==> config.mk <==
export PLATFORM = ihp-sg13g2
export DESIGN_NAME = instr_fetch
export DESIGN_NICKNAME = d
export VERILOG_FILES = /design/src/rtl/instr_fetch.sv
export SDC_FILE = /design/constraint.sdc
export NUM_CORES = 1
export LEC_CHECK = 0
export BUFFER_PORTS_ARGS = -buffer_cell sg13g2_buf_2
export CORE_MARGIN = 20
export CORE_UTILIZATION = 45
export CTS_BUF_LIST = sg13g2_buf_4
export CTS_CLUSTER_SIZE = 7
export DETAILED_ROUTE_END_ITERATION = 6
export PLACE_DENSITY = 0.67
export REMOVE_ABC_BUFFERS = 1
export SYNTH_ARGS = -nofsm -noshare
export SYNTH_HDL_FRONTEND = slang
export SYNTH_SLANG_ARGS = --single-unit
==> constraint.sdc <==
create_clock -name clk -period 2.8 [get_ports clk]
set_clock_uncertainty 0.1 [all_clocks]
set_input_delay 0.84 -clock clk [delete_from_list [all_inputs] [get_ports clk]]
set_output_delay 0.84 -clock clk [all_outputs]
set_load 0.03 [all_outputs]
==> src/rtl/instr_fetch.sv <==
// Instruction fetch stage: PC, credit-limited in-order memory requests, return FIFO and redirect flush.
// Optional performance counters are enabled with FETCH_PERF_CNT_EN.
module instr_fetch #(
    parameter int unsigned       ADDR_W     = 32,
    parameter logic [ADDR_W-1:0] RESET_PC   = '0,
    parameter int unsigned       FIFO_DEPTH = 2
) (
    input  logic              clk,
    input  logic              reset,
    output logic              imem_req,
    output logic [ADDR_W-1:0] imem_addr,
    input  logic              imem_gnt,
    input  logic              imem_rvalid,
    input  logic [31:0]       imem_rdata,
    output logic              instr_valid,
    output logic [31:0]       instr,
    output logic [ADDR_W-1:0] instr_pc,
    input  logic              instr_ready,
    input  logic              pcsrc,
    input  logic [ADDR_W-1:0] pc_target
`ifdef FETCH_PERF_CNT_EN
    ,
    output logic [31:0]       perf_fetched,
    output logic [31:0]       perf_flushed,
    output logic [31:0]       perf_stall
`endif
);
    localparam int unsigned PW = $clog2(FIFO_DEPTH);
    localparam int unsigned CW = PW + 1;
    localparam logic [CW:0]   DEPTH_WIDE = (CW+1)'(FIFO_DEPTH);
    localparam logic [CW-1:0] DEPTH_C    = CW'(FIFO_DEPTH);

    typedef enum logic [1:0] {IDLE, RUN, FLUSH} state_t;

    state_t            state_q, state_d;
    logic [ADDR_W-1:0] pc_q, pc_d;
    logic [ADDR_W-1:0] resp_pc_q, resp_pc_d;
    logic [CW-1:0]     out_q, out_d;
    logic [CW-1:0]     stale_q, stale_d;
    logic [CW-1:0]     cnt_q, cnt_d;
    logic [PW-1:0]     wr_ptr_q, wr_ptr_d;
    logic [PW-1:0]     rd_ptr_q, rd_ptr_d;

    logic [31:0]       data_mem [FIFO_DEPTH];
    logic [ADDR_W-1:0] pc_mem   [FIFO_DEPTH];

    logic              redirect, fifo_empty, credit_ok, issue, rsp_live, push, pop, drop_flush;
    logic [ADDR_W-1:0] target_aligned;

    assign target_aligned = pc_target & {{(ADDR_W-2){1'b1}}, 2'b00};
    assign redirect   = pcsrc && (state_q != IDLE);
    assign fifo_empty = (cnt_q == '0);
    assign credit_ok  = ({1'b0, cnt_q} + {1'b0, out_q}) < DEPTH_WIDE;
    assign imem_req   = (state_q == RUN) && !redirect && credit_ok;
    assign imem_addr  = pc_q;
    assign issue      = imem_req && imem_gnt;
    // A response only counts when a request is actually in flight; this masks strays after reset.
    assign rsp_live   = imem_rvalid && (state_q == RUN) && (out_q != '0);
    assign push       = rsp_live && !redirect;
    assign pop        = instr_valid && instr_ready && !redirect;
    assign drop_flush = imem_rvalid && (state_q == FLUSH) && (stale_q != '0);

    assign instr_valid = !fifo_empty;
    assign instr       = fifo_empty ? '0 : data_mem[rd_ptr_q];
    assign instr_pc    = fifo_empty ? '0 : pc_mem[rd_ptr_q];

    always_comb begin
        state_d   = state_q;
        pc_d      = pc_q;
        resp_pc_d = resp_pc_q;
        out_d     = out_q;
        stale_d   = stale_q;
        cnt_d     = cnt_q;
        wr_ptr_d  = wr_ptr_q;
        rd_ptr_d  = rd_ptr_q;
        if (redirect) begin
            pc_d      = target_aligned;
            resp_pc_d = target_aligned;
            cnt_d     = '0;
            wr_ptr_d  = '0;
            rd_ptr_d  = '0;
            out_d     = '0;
            if (state_q == RUN) stale_d = out_q - CW'(rsp_live);
            else                stale_d = stale_q - CW'(drop_flush);
            state_d = (stale_d != '0) ? FLUSH : RUN;
        end else begin
            case (state_q)
                IDLE: state_d = RUN;
                RUN: begin
                    if (issue) pc_d = pc_q + ADDR_W'(4);
                    out_d = out_q + CW'(issue) - CW'(push);
                    cnt_d = cnt_q + CW'(push) - CW'(pop);
                    if (push) begin
                        wr_ptr_d  = wr_ptr_q + PW'(1);
                        resp_pc_d = resp_pc_q + ADDR_W'(4);
                    end
                    if (pop) rd_ptr_d = rd_ptr_q + PW'(1);
                end
                FLUSH: begin
                    if (drop_flush) stale_d = stale_q - CW'(1);
                    if (stale_d == '0) state_d = RUN;
                end
                default: state_d = IDLE;
            endcase
        end
    end

    always_ff @(posedge clk or posedge reset) begin
        if (reset) begin
            state_q   <= IDLE;
            pc_q      <= RESET_PC;
            resp_pc_q <= RESET_PC;
            out_q     <= '0;
            stale_q   <= '0;
            cnt_q     <= '0;
            wr_ptr_q  <= '0;
            rd_ptr_q  <= '0;
        end else begin
            state_q   <= state_d;
            pc_q      <= pc_d;
            resp_pc_q <= resp_pc_d;
            out_q     <= out_d;
            stale_q   <= stale_d;
            cnt_q     <= cnt_d;
            wr_ptr_q  <= wr_ptr_d;
            rd_ptr_q  <= rd_ptr_d;
        end
    end

    // Storage carries no reset; the outputs are gated by the occupancy count instead.
    always_ff @(posedge clk) begin
        if (push) begin
            data_mem[wr_ptr_q] <= imem_rdata;
            pc_mem[wr_ptr_q]   <= resp_pc_q;
        end
    end

    assert property (@(posedge clk) disable iff (reset) !(push && !pop && (cnt_q == DEPTH_C)));

`ifdef FETCH_PERF_CNT_EN
    logic [31:0] fetched_q, flushed_q, stall_q;
    logic [31:0] flush_inc;

    function automatic logic [31:0] sat_add(input logic [31:0] a, input logic [31:0] b);
        logic [32:0] s;
        s = {1'b0, a} + {1'b0, b};
        return s[32] ? 32'hFFFF_FFFF : s[31:0];
    endfunction

    always_comb begin
        flush_inc = 32'(drop_flush);
        if (redirect) flush_inc = flush_inc + 32'(cnt_q) + 32'(rsp_live);
    end

    always_ff @(posedge clk or posedge reset) begin
        if (reset) begin
            fetched_q <= '0;
            flushed_q <= '0;
            stall_q   <= '0;
        end else begin
            fetched_q <= sat_add(fetched_q, 32'(pop));
            flushed_q <= sat_add(flushed_q, flush_inc);
            stall_q   <= sat_add(stall_q, 32'(instr_ready && !instr_valid));
        end
    end

    assign perf_fetched = fetched_q;
    assign perf_flushed = flushed_q;
    assign perf_stall   = stall_q;
`endif
endmodule

Word level (Yosys, flattened, before mapping)
Memory sizes are Yosys's and may differ from the RTL's.
Index checks and enable logic that the tools add are counted.

operators by class
  add/sub/neg operators = 12
  muxes and demuxes = 31
  reductions and logical operators = 29
  eq/ne operators = 4
  $lt $le $gt $ge = 1

operator list
  cell                   count
  $mux 32                8
  $add 32x3->32 const B  2
  $mux 2                 14
  $reduce_bool 2->1      9
  $logic_and 1x1->1      11
  $mux 1                 8
  $reduce_and 2->1       4
  $sub 2x1->2            4
  $logic_not 2->1        3
  $pmux 2 s3             1
  $add 2x1->2            2
  $add 2x2->3            1
  $lt 3x2->1 const B     1
  $ne 3x2->1 const B     1
  $add 1x1->1 const B    2
  $eq 2x1->1 const B     1
  $eq 2x2->1 const B     1
  $logic_not 1->1        2
  $ne 2x2->1 const B     1
  $sub 2x1->2 const B    1

word-level totals
  output and inout port bits = 98
  memories kept = 2
  memory bits (writable) = 128
  input bits = 70
  register bits after elaboration = 74

memory list
  name      words  bits a word  rd ports  clocked after memory_dff  write ports  line  RTL
  data_mem  2      32           1         0                         1            44    logic [31:0] data_mem [FIFO_DEPTH];
  pc_mem    2      32           1         0                         1            45    logic [ADDR_W-1:0] pc_mem [FIFO_DEPTH];

Depth between registers and ports, before layout
Gate-level depths: netlist of the first run.

  depth in word-level cells = 10
  depth in mapped cells = 9

Worst setup path after synthesis of the first run
OpenSTA, ideal clock, no wires.

  path kind = input -> output
  from = input port pcsrc
  to = output port imem_req
  path buffers = 1
  arrival time = 1.261 ns
  cell stages on the path = 3
  slack = 0.599 ns
  cells stage by stage = buf_2 nor2_1 and3_1

between the ends
  word-level cells in the longest chain between the ends = 4

ends and longest elaborated chain
  what                             line  RTL
  start: declaration               19    input logic pcsrc,
  $logic_and 1x1->1                51    assign redirect = pcsrc && (state_q != IDLE);
  $logic_not 1->1                  54    assign imem_req = (state_q == RUN) && !redirect && credit_ok;
  $logic_and 1x1->1 (2 in series)  54
  end: declaration                 10    output logic imem_req,

Every way passes these cells.

Worst setup path after layout of the first run
  from = register cnt_q[0]
  to = output port instr[24]

between the ends
  word-level cells in the longest chain between the ends = 2

ends and longest elaborated chain
  what                      line  RTL
  start: declaration        40    logic [CW-1:0] cnt_q, cnt_d;
  start signal: assignment  124   cnt_q <= cnt_d;
  $logic_not 2->1           52    assign fifo_empty = (cnt_q == '0);
  $mux 32                   64    assign instr = fifo_empty ? '0 : data_mem[rd_ptr_q];
  end: declaration          16    output logic [31:0] instr,

Every way passes these cells.

==> qor.csv, run 1 <==
metric,value,unit
status,finished with violations,
violations,fanout limit,
vdd_ir_drop_max,7.066,mV
setup_viol,0,
drcViolationCount,0,
viasPerCell,5.770,
diodes,0,
path_class,register to output port,
grt_pass1_vias,8007,
overflow,0,
worstPathArrival,1.49,ns
final_common_cell,dfrbpq_1,
cts_tree,built,
path_cells,nor2_2 -> buf_1 -> buf_1 -> a21oi_1 -> buf_2,
dp_hpwl,28500,µm
p_leak,1244,nW
hold_viol_final,0,
finalSetupTns,0,ns
synth_area_per_cell,18.54,µm²
netlist_instances,984,
max_slew_margin,79.79,%
synth_cell_types,35,
busiest_layer,Metal2,
die_height,241.4,µm
cts_buffer_depth,3,
crit_path_frequent_cell,buf_1,
clk_pin_slew,0.05,ns
power.density,440.7,mW/mm²
grt_start_max_net_pins,17,
cp_num_buf_inv,3,
yosysSeqAreaShare,52.08,%
drv_fanout,1,
die_x,241.4,µm
layout_common_cells,"dfrbpq_1 (194), buf_2 (168), mux2_1 (127)",
initial_core_util,46.16,%
vias,7645,
drt_iter0_markers,398,
firstDrtPassIters,4,
fp.dieArea,0.05826,mm²
io_buffers,161,
worstMarginPinSlew,0.5069,ns
path_delay_family,buffers and inverters,
fin_util,53.52,%
slowest_stage,buf_1,
track_usage,8.210,%
cts_made_buffers,49,
period_needed,2.429,ns
crit_path_end_kind,output port,
drive_above_1_share,17.43,%
clock_latency,0.40,ns
cts_hold_buf,0,
grt_util_metal4,0,%
layout_setup_ws,0.3709,ns
cap_viol_max_count,0,
slew_violations,0,
nWellTaps,0,
grt_util_metal3,13.85,%
dp_slack,0.3786,ns
hp-class,register to register,
max_freq,411.7,MHz
gp_congestion,0.5495,
synth_area,0.01825,mm²
core,0.03953,mm²
finalCritPeriodShare,86.75,%
synth.area.top_cells,"dfrbpq_1 (52%), mux2_1 (13%), a21oi_1 (5.7%)",
synth-seq-cells,194,
worstPathRequired,1.86,ns
worstPathMaxFanout,8,
antenna_found_initial,0,
routed_wl,36140,µm
cts.sinks,194,
ctsHtreeMaxLevel,5,
rsz0062_at_grt,false,
fin_cells,1325,
crit_path_start_kind,register,
grt_pass1_wl,55290,µm
yosysTopAreaCell,dfrbpq_1,
synth_top_area_share,52.08,%
fill_cells,2230,
cp_slowest_stage_delay,0.24,ns
rows,52,
placed_cells,1274,
ant_nets,0,
metal2_usage,19.58,%
syn_to_final_growth,15.94,%
ys.warnings.count,1,
layout.nets,1395,
num_io_pins,168,
routedWlPerCell,27.27,µm
cts_root_buf,buf_4,
[sequential cells by signal, summed over array words and instances (netlist names)]
signal	flops
data_mem	64
stale_q	2
wr_ptr_q	1
resp_pc_q	30
out_q	2
state_q	2
pc_mem	60
rd_ptr_q	1
imem_addr	30
cnt_q	2
[timing repair]
item                       in CTS  in global routing
setup endpoints to repair       0                  5
resized for setup               0                  1
setup buffers                   0                  0
hold endpoints to repair        0                  0
[area by class of cell]
| type | instances | area, µm² | share of cell area [%] |
|---|---|---|---|
| Sequential cell | 194 | 9504 | 44.92 |
| Multi-Input combinational cell | 676 | 7642 | 36.12 |
| Timing Repair Buffer | 261 | 2277 | 10.76 |
| Tie cell | 128 | 929.0 | 4.391 |
| Clock buffer | 49 | 711.2 | 3.362 |
| Inverter | 15 | 81.65 | 0.3859 |
| Clock inverter | 2 | 10.89 | 0.05146 |
[routing by layer]
metal   wire (µm)  vias to the layer above
Metal1          -                     4093
Metal2      18690                     3459
Metal3      17000                       90
Metal4        427                        3
Metal5         17                        -
[path summary, 6_finish.rpt]
kind | from | to | slack (ns) | depth (start not counted)
min in group asynchronous | reset | stale_q[0]$_DFFE_PP0P_ | 0.72 | 2
worst max register to register | state_q[1]$_DFFE_PP0P_ | data_mem[0][19]$_DFFE_PP_ | 1.02 | 6
worst max-delay path | cnt_q[0]$_DFFE_PP0P_ | instr[24] | 0.37 | 5
worst min register to register | data_mem[1][17]$_DFFE_PP_ | data_mem[1][17]$_DFFE_PP_ | 0.22 | 1
max in group asynchronous | reset | imem_addr[31]$_DFFE_PP0P_ | 1.34 | 4
worst min-delay path | data_mem[1][17]$_DFFE_PP_ | data_mem[1][17]$_DFFE_PP_ | 0.22 | 1
[synth_stat cells]
library cell / instances
inv_1: 15
a21o_1: 7
nor2_1: 47
xor2_1: 29
dfrbpq_1: 194
nand4_1: 38
buf_1: 57
buf_2: 17
nand3b_1: 6
or3_1: 2
tiehi: 1
nand3_1: 39
and2_1: 12
buf_4: 16
nand2_2: 1
o21ai_1: 16
nor4_2: 3
nor4_1: 12
a22oi_1: 4
nor2b_1: 4
nor3_2: 2
tielo: 1
a21oi_1: 114
or4_1: 6
mux2_1: 127
and3_1: 7
xnor2_1: 20
nor3_1: 4
buf_16: 2
nand2_1: 90
a221oi_1: 1
or2_1: 1
buf_8: 5
nand2b_1: 72
and4_1: 12
[cell families (layout without fill, tap and decap cells)]
| logic type | count (synthesis) | count (layout) | share of synthesized area [%] |
|---|---|---|---|
| mux | 127 | 127 | 12.63 |
| buf+inv | 112 | 327 | 5.976 |
| simple gates | 358 | 358 | 18.07 |
| flops | 194 | 194 | 52.08 |
| xor+xnor | 49 | 49 | 3.898 |
| other cells | 2 | 128 | 0.07955 |
| compound gates | 142 | 142 | 7.268 |
[through the flow]
step                      hold slack (ns)  power (W)  area [µm²]
after global routing               0.2267   0.009815       21160
after detailed placement           0.2096   0.008103       20430
final                              0.2190   0.009323       21160
after global placement             0.2082   0.008047       20430
after CTS                          0.2218   0.009389       21150
after floorplan                    0.1995   0.007221       18150
[where the power goes]
group | switching (W) | total [W] | internal (W)
clock network | 0.000638 | 0.00128 | 0.000643
logic | 0.00138 | 0.00247 | 0.00110
registers | 0.000517 | 0.00557 | 0.00505
Note: power is estimated with default switching activity, not from simulation.
==> run 2, diff against run 1 <==
ABC_AREA = 1   (was unset)
CORE_MARGIN = unset   (was 20)
==> run 2 against run 1 <==
The run ends with fanout limit, setup timing unresolved. Maximum frequency fell by 14%. Utilization rose by 3.5 points. First-iteration DRC count rose by 22%. Largest cell class unchanged. Highest routed layer unchanged.
==> qor.csv, run 2 <==
metric,value,unit
crit_path_start_kind,register,
worstPathArrival,2.98,ns
yosysTopAreaCell,dfrbpq_1,
place_area,0.02051,mm²
initial_core_util,46.27,%
r2r_slack,-0.009,ns
routed_wl,37950,µm
drv_fanout,1,
worstHoldPathCells,2,
period_needed,2.809,ns
fp.dieArea,0.05417,mm²
synth_top_area_share,54.02,%
reg_top3,"data_mem x64, pc_mem x60",
path_class,register to register,
largest-register,data_mem,
layout_common_cells,"o21ai_1 (216), inv_1 (197), nand2_1 (197)",
routed.top_layer,Metal5,
wl_metal3,17320,µm
synth_common_cells,"o21ai_1 (216), nand2_1 (197), inv_1 (195), dfrbpq_1 (194), a21oi_1 (134)",
drcViolationCount,0,
crit_path_end_kind,register,
largest_reg_flops,64,
status,finished with violations,
yosysMostFrequentCell,o21ai_1,
cts_tree,built,
wl_metal4,1498,µm
worstMarginPinSlew,0.4254,ns
ys.warnings.count,1,
die_height,232.7,µm
io_buffers,161,
num_io_pins,168,
synth_area,0.01760,mm²
synth_area_per_cell,14.64,µm²
placed_cells,1556,
grt_start_max_net_pins,17,
core,0.03803,mm²
regToRegStartpoint,imem_addr[3]$_DFFE_PP0P_,
total_power,0.01058,W
gp_congestion,0.5122,
finalSetupTns,-0.009239,ns
power.density,488.0,mW/mm²
cts_hold_buf,0,
slew_violations,0,
ant_nets,0,
vdd_ir_drop_max,12.92,mV
min_to,pc_mem[1][27]$_DFFE_PP_,
cts_buffer_depth,3,
wl_metal2,19100,µm
violations,"fanout limit, setup timing",
worstPathMaxFanout,6,
overflow,0,
rows,51,
r2r_cells,16,
min_from,pc_mem[1][27]$_DFFE_PP_,
vias,9115,
grt_pass1_wl,57370,µm
max_slew_margin,83.03,%
worstPathRequired,2.97,ns
dp_hpwl,29070,µm
netlist_instances,1202,
synth_cell_types,24,
routedWlPerCell,22.76,µm
rsz0062_at_grt,true,
clock_latency,0.39,ns
drive_above_1_share,14.58,%
cap_viol_max_count,0,
p_leak,1114,nW
finalCritPeriodShare,100.3,%
reg2reg_to,imem_addr[31]$_DFFE_PP0P_,
synth_flop_cell,dfrbpq_1,
grt_pass1_vias,9033,
track_usage,8.905,%
die_x,232.7,µm
final_common_cell,o21ai_1,
antenna_found_initial,0,
synth.area.top_cells,"dfrbpq_1 (54%), o21ai_1 (11%), nand2_1 (8.1%)",
drt_iter0_markers,485,
diodes,0,
layout.nets,1737,
hp-class,register to register,
yosysSeqAreaShare,54.02,%
cts_made_buffers,49,
max_freq,356.0,MHz
clk_pin_slew,0.05,ns
firstDrtPassIters,5,
holdWs,0.1915,ns
setup_viol,1,
nWellTaps,0,
hold_viol_final,0,
layout_setup_ws,-0.009239,ns
fin_area,0.02169,mm²
fin_cells,1667,
ctsHtreeMaxLevel,5,
cts.sinks,194,
synth-seq-cells,194,
viasPerCell,5.468,
cts_root_buf,buf_4,
syn_to_final_growth,23.24,%
run 2: how the worst max path moves through the flow:
stage	cells after the start	endpoint	slack (ns)	from
2_1_floorplan	6	imem_addr[31]$_DFFE_PP0P_	-1.67	pcsrc
3_3_place_gp	14	imem_addr[31]$_DFFE_PP0P_	0.14	imem_addr[2]$_DFFE_PP0P_
3_5_place_dp	14	imem_addr[31]$_DFFE_PP0P_	0.1	imem_addr[2]$_DFFE_PP0P_
4_1_cts	14	imem_addr[31]$_DFFE_PP0P_	0.04	imem_addr[2]$_DFFE_PP0P_
5_1_grt	16	imem_addr[31]$_DFFE_PP0P_	-0.17	imem_addr[2]$_DFFE_PP0P_
6_report	16	imem_addr[31]$_DFFE_PP0P_	-0.009	imem_addr[3]$_DFFE_PP0P_
run 2: metal layers:
layer,GRT usage (%),up-vias
Metal4,0.2168,7
Metal2,21.22,3968
Metal1,-,4925
Metal3,14.83,215
Metal5,0,-
run 2: critical path, cell delays in order (launching register included):
cell and delay [ns]:
dfrbpq_2 0.21, nand3_1 0.13, nor3_2 0.16, nand4_1 0.19
buf_2 0.15, nor3_2 0.13, nand4_1 0.13, buf_2 0.11
nor3_2 0.12, nand4_1 0.20, nor3_2 0.18, nand4_1 0.27
nor3_2 0.24, nand3_1 0.15, nand2b_1 0.06, nand3_1 0.09
a21oi_2 0.07
run 2: cell families after synthesis:
kind of cell           share of synthesized area [%]
AO/OA/AOI/OAI                                  20.95
XOR/XNOR                                      0.4125
buffers and inverters                          9.209
flip-flops                                     54.02
other                                        0.08250
AND/OR/NAND/NOR                                15.33
run 2: final cells by class:
class	instances	area (µm²)
clock inverters	2	10.89
clock buffers	49	711.2
inverters	195	1061
repair buffers	364	2997
tie cells	128	929.0
flip-flops and latches	194	9507
fillers	2159	16350
multi-input cells	735	6468
run 2: metrics by stage:
stage / setup WS (ns) / utilization (%)
after CTS: 0.04069 / 55.82
after floorplan: -1.670 / -
final: -0.009239 / 57.02
after global routing: -0.1694 / 57.02
after global placement: 0.1381 / 53.92
after detailed placement: 0.09810 / 53.92
run 2: report_power, final:
| group | internal [W] | switching (W) |
|---|---|---|
| logic | 0.00113 | 0.00225 |
| registers | 0.00544 | 0.000464 |
| clock network | 0.000644 | 0.000664 |
run 2: repair_timing:
action	CTS	global route
setup endpoints to repair	0	11
gates resized for setup	0	4
setup buffers	0	60
==> run 3, diff against run 2 <==
PLACE_DENSITY = unset   (was 0.67)
PLACE_DENSITY_LB_ADDON = 0.1   (was unset)
==> run 3 against run 2 <==
Utilization shrank 0.14 points. Register-to-register slack better by 0.06 ns. The flow finishes with violations (fanout limit). Wire length down 2.5%.
==> qor.csv, run 3 (synthesis gave the netlist of run 2 again) <==
metric,value,unit
grt_util_metal3,14.95,%
crit_path_start_kind,register,
power.density,487.7,mW/mm²
path_class,register to register,
seqCellArea,0.009513,mm²
antenna_found_initial,0,
r2r_cells,31,
ctsHtreeMaxLevel,5,
status,finished with violations,
cts_tree,built,
cts_root_buf,buf_4,
violations,fanout limit,
die_height,232.7,µm
r2r_slack,0.05,ns
vdd_ir_drop_max,8.447,mV
worstPathRequired,2.96,ns
fp.dieArea,0.05417,mm²
core,0.03803,mm²
grt_pass1_wl,57160,µm
clk_pin_slew,0.05,ns
nWellTaps,0,
comb_power_share,31.9,%
total_power,0.01055,W
cts_hold_buf,0,
worstPathArrival,2.91,ns
regToRegStartpoint,imem_addr[3]$_DFFE_PP0P_,
routed_wl,37000,µm
metal2_usage,21.15,%
cts.sinks,194,
viasPerCell,5.390,
rows,51,
fill_cells,2184,
power_switching,0.003336,W
grt_start_max_net_pins,17,
track_usage,8.875,%
layout_common_cells,"o21ai_1 (216), inv_1 (197), nand2_1 (196)",
wl_metal4,894,µm
fin_cells,1658,
crit_path_end_kind,register,
reg2reg_to,imem_addr[6]$_DFFE_PP0P_,
ant_nets,0,
clkPwrFrac,12.4,%
p_leak,1115,nW
clock_latency,0.40,ns
cp_slowest_stage_delay,0.20,ns
fin_area,0.02163,mm²
gp_congestion,0.4963,
multiInputGateArea,0.006461,mm²
max_slew_margin,83.02,%
placed_cells,1548,
worstMarginPinSlew,0.4258,ns
num_io_pins,168,
cts_buffer_depth,3,
worstPathMaxFanout,3,
layout.nets,1728,
grt_util_metal4,0,%
dp_hpwl,28320,µm
finalSetupTns,0,ns
grt_pass1_vias,9025,
cts_made_buffers,49,
critPathLaunch,imem_addr[3]$_DFFE_PP0P_,
p_int,0.007212,W
io_buffers,161,
max_freq,363.9,MHz
final_common_cell,o21ai_1,
firstDrtPassIters,5,
p_seq_share,55.7,%
cap_viol_max_count,0,
period_needed,2.748,ns
wl_metal3,16910,µm
drv_fanout,1,
drt_iter0_markers,475,
holdWs,0.1910,ns
hold_viol_final,0,
cp-endpoint,imem_addr[6]$_DFFE_PP0P_,
slew_violations,0,
routedWlPerCell,22.31,µm
place_area,0.02046,mm²
setup_viol,0,
crit_path_frequent_cell,buf_1,
largest-register,data_mem,
largest_reg_flops,64,
wl_metal2,19190,µm
swShare,31.63,%
diodes,0,
slowest_stage,dfrbpq_2,
overflow,0,
syn_to_final_growth,22.94,%
drcViolationCount,0,
finalCritPeriodShare,98.15,%
drive_above_1_share,14.96,%
die_x,232.7,µm
rsz0062_at_grt,true,
busiest_layer,Metal2,
hp-class,register to register,
reg_top3,"data_mem x64, pc_mem x60",
vias,8937,
initial_core_util,46.27,%
[run 3: what timing repair did]
item | in CTS | in global routing
pin swaps | 1 | 21
setup buffers | 1 | 58
gates cloned | 0 | 0
resized for setup | 0 | 7
hold endpoints to repair | 0 | 0
setup endpoints to repair | 1 | 11
[run 3: final cells by class]
class	count	area share, %
clock buffer	49	3.288
clock inverter	2	0.05032
inverter	195	4.906
multi-input combinational	735	29.87
sequential	194	43.97
tie	128	4.294
timing repair buffer	355	13.62
[run 3: metrics by stage]
stage	utilization [%]	setup slack [ns]
after global routing	56.88	-0.09802
after detailed placement	53.80	0.006844
after CTS	55.71	0.04419
after global placement	53.80	0.07750
final	56.88	0.05191
after floorplan	-	-1.670
[run 3: layer usage]
| layer | up-vias | share of wire (%) |
|---|---|---|
| Metal1 | 4891 | - |
| Metal2 | 3912 | 52 |
| Metal3 | 134 | 46 |
| Metal4 | 0 | 2.4 |
| Metal5 | - | 0 |
[run 3: power by group through the flow]
stage	registers (W)	logic (W)	clock network [W]
3_5_place_dp	0.00594	0.00332	0
2_1_floorplan	0.00608	0.00193	0
4_1_cts	0.00589	0.00334	0.00134
5_1_grt	0.00597	0.00380	0.00146
3_3_place_gp	0.00592	0.00327	0
6_report	0.00588	0.00336	0.00131
[run 3: worst min path at each step]
stage / start / end / slack, ns / depth (start not counted)
after floorplan: data_mem[1][0]$_DFFE_PP_ / data_mem[1][0]$_DFFE_PP_ / 0.17 / 2
final: data_mem[1][1]$_DFFE_PP_ / data_mem[1][1]$_DFFE_PP_ / 0.19 / 2
after global routing: pc_mem[1][9]$_DFFE_PP_ / pc_mem[1][9]$_DFFE_PP_ / 0.20 / 2
after global placement: data_mem[1][10]$_DFFE_PP_ / data_mem[1][10]$_DFFE_PP_ / 0.18 / 2
after CTS: data_mem[1][2]$_DFFE_PP_ / data_mem[1][2]$_DFFE_PP_ / 0.19 / 2
after detailed placement: data_mem[1][19]$_DFFE_PP_ / data_mem[1][19]$_DFFE_PP_ / 0.18 / 2
[run 3: worst max-delay path: cells and delay by family, from the launching register on]
| family | cells | cell delay, ns |
|---|---|---|
| buffers and inverters | 25 | 1.73 |
| AND/OR/NAND/NOR | 4 | 0.41 |
| flip-flops | 1 | 0.20 |
| AO/OA/AOI/OAI | 2 | 0.13 |
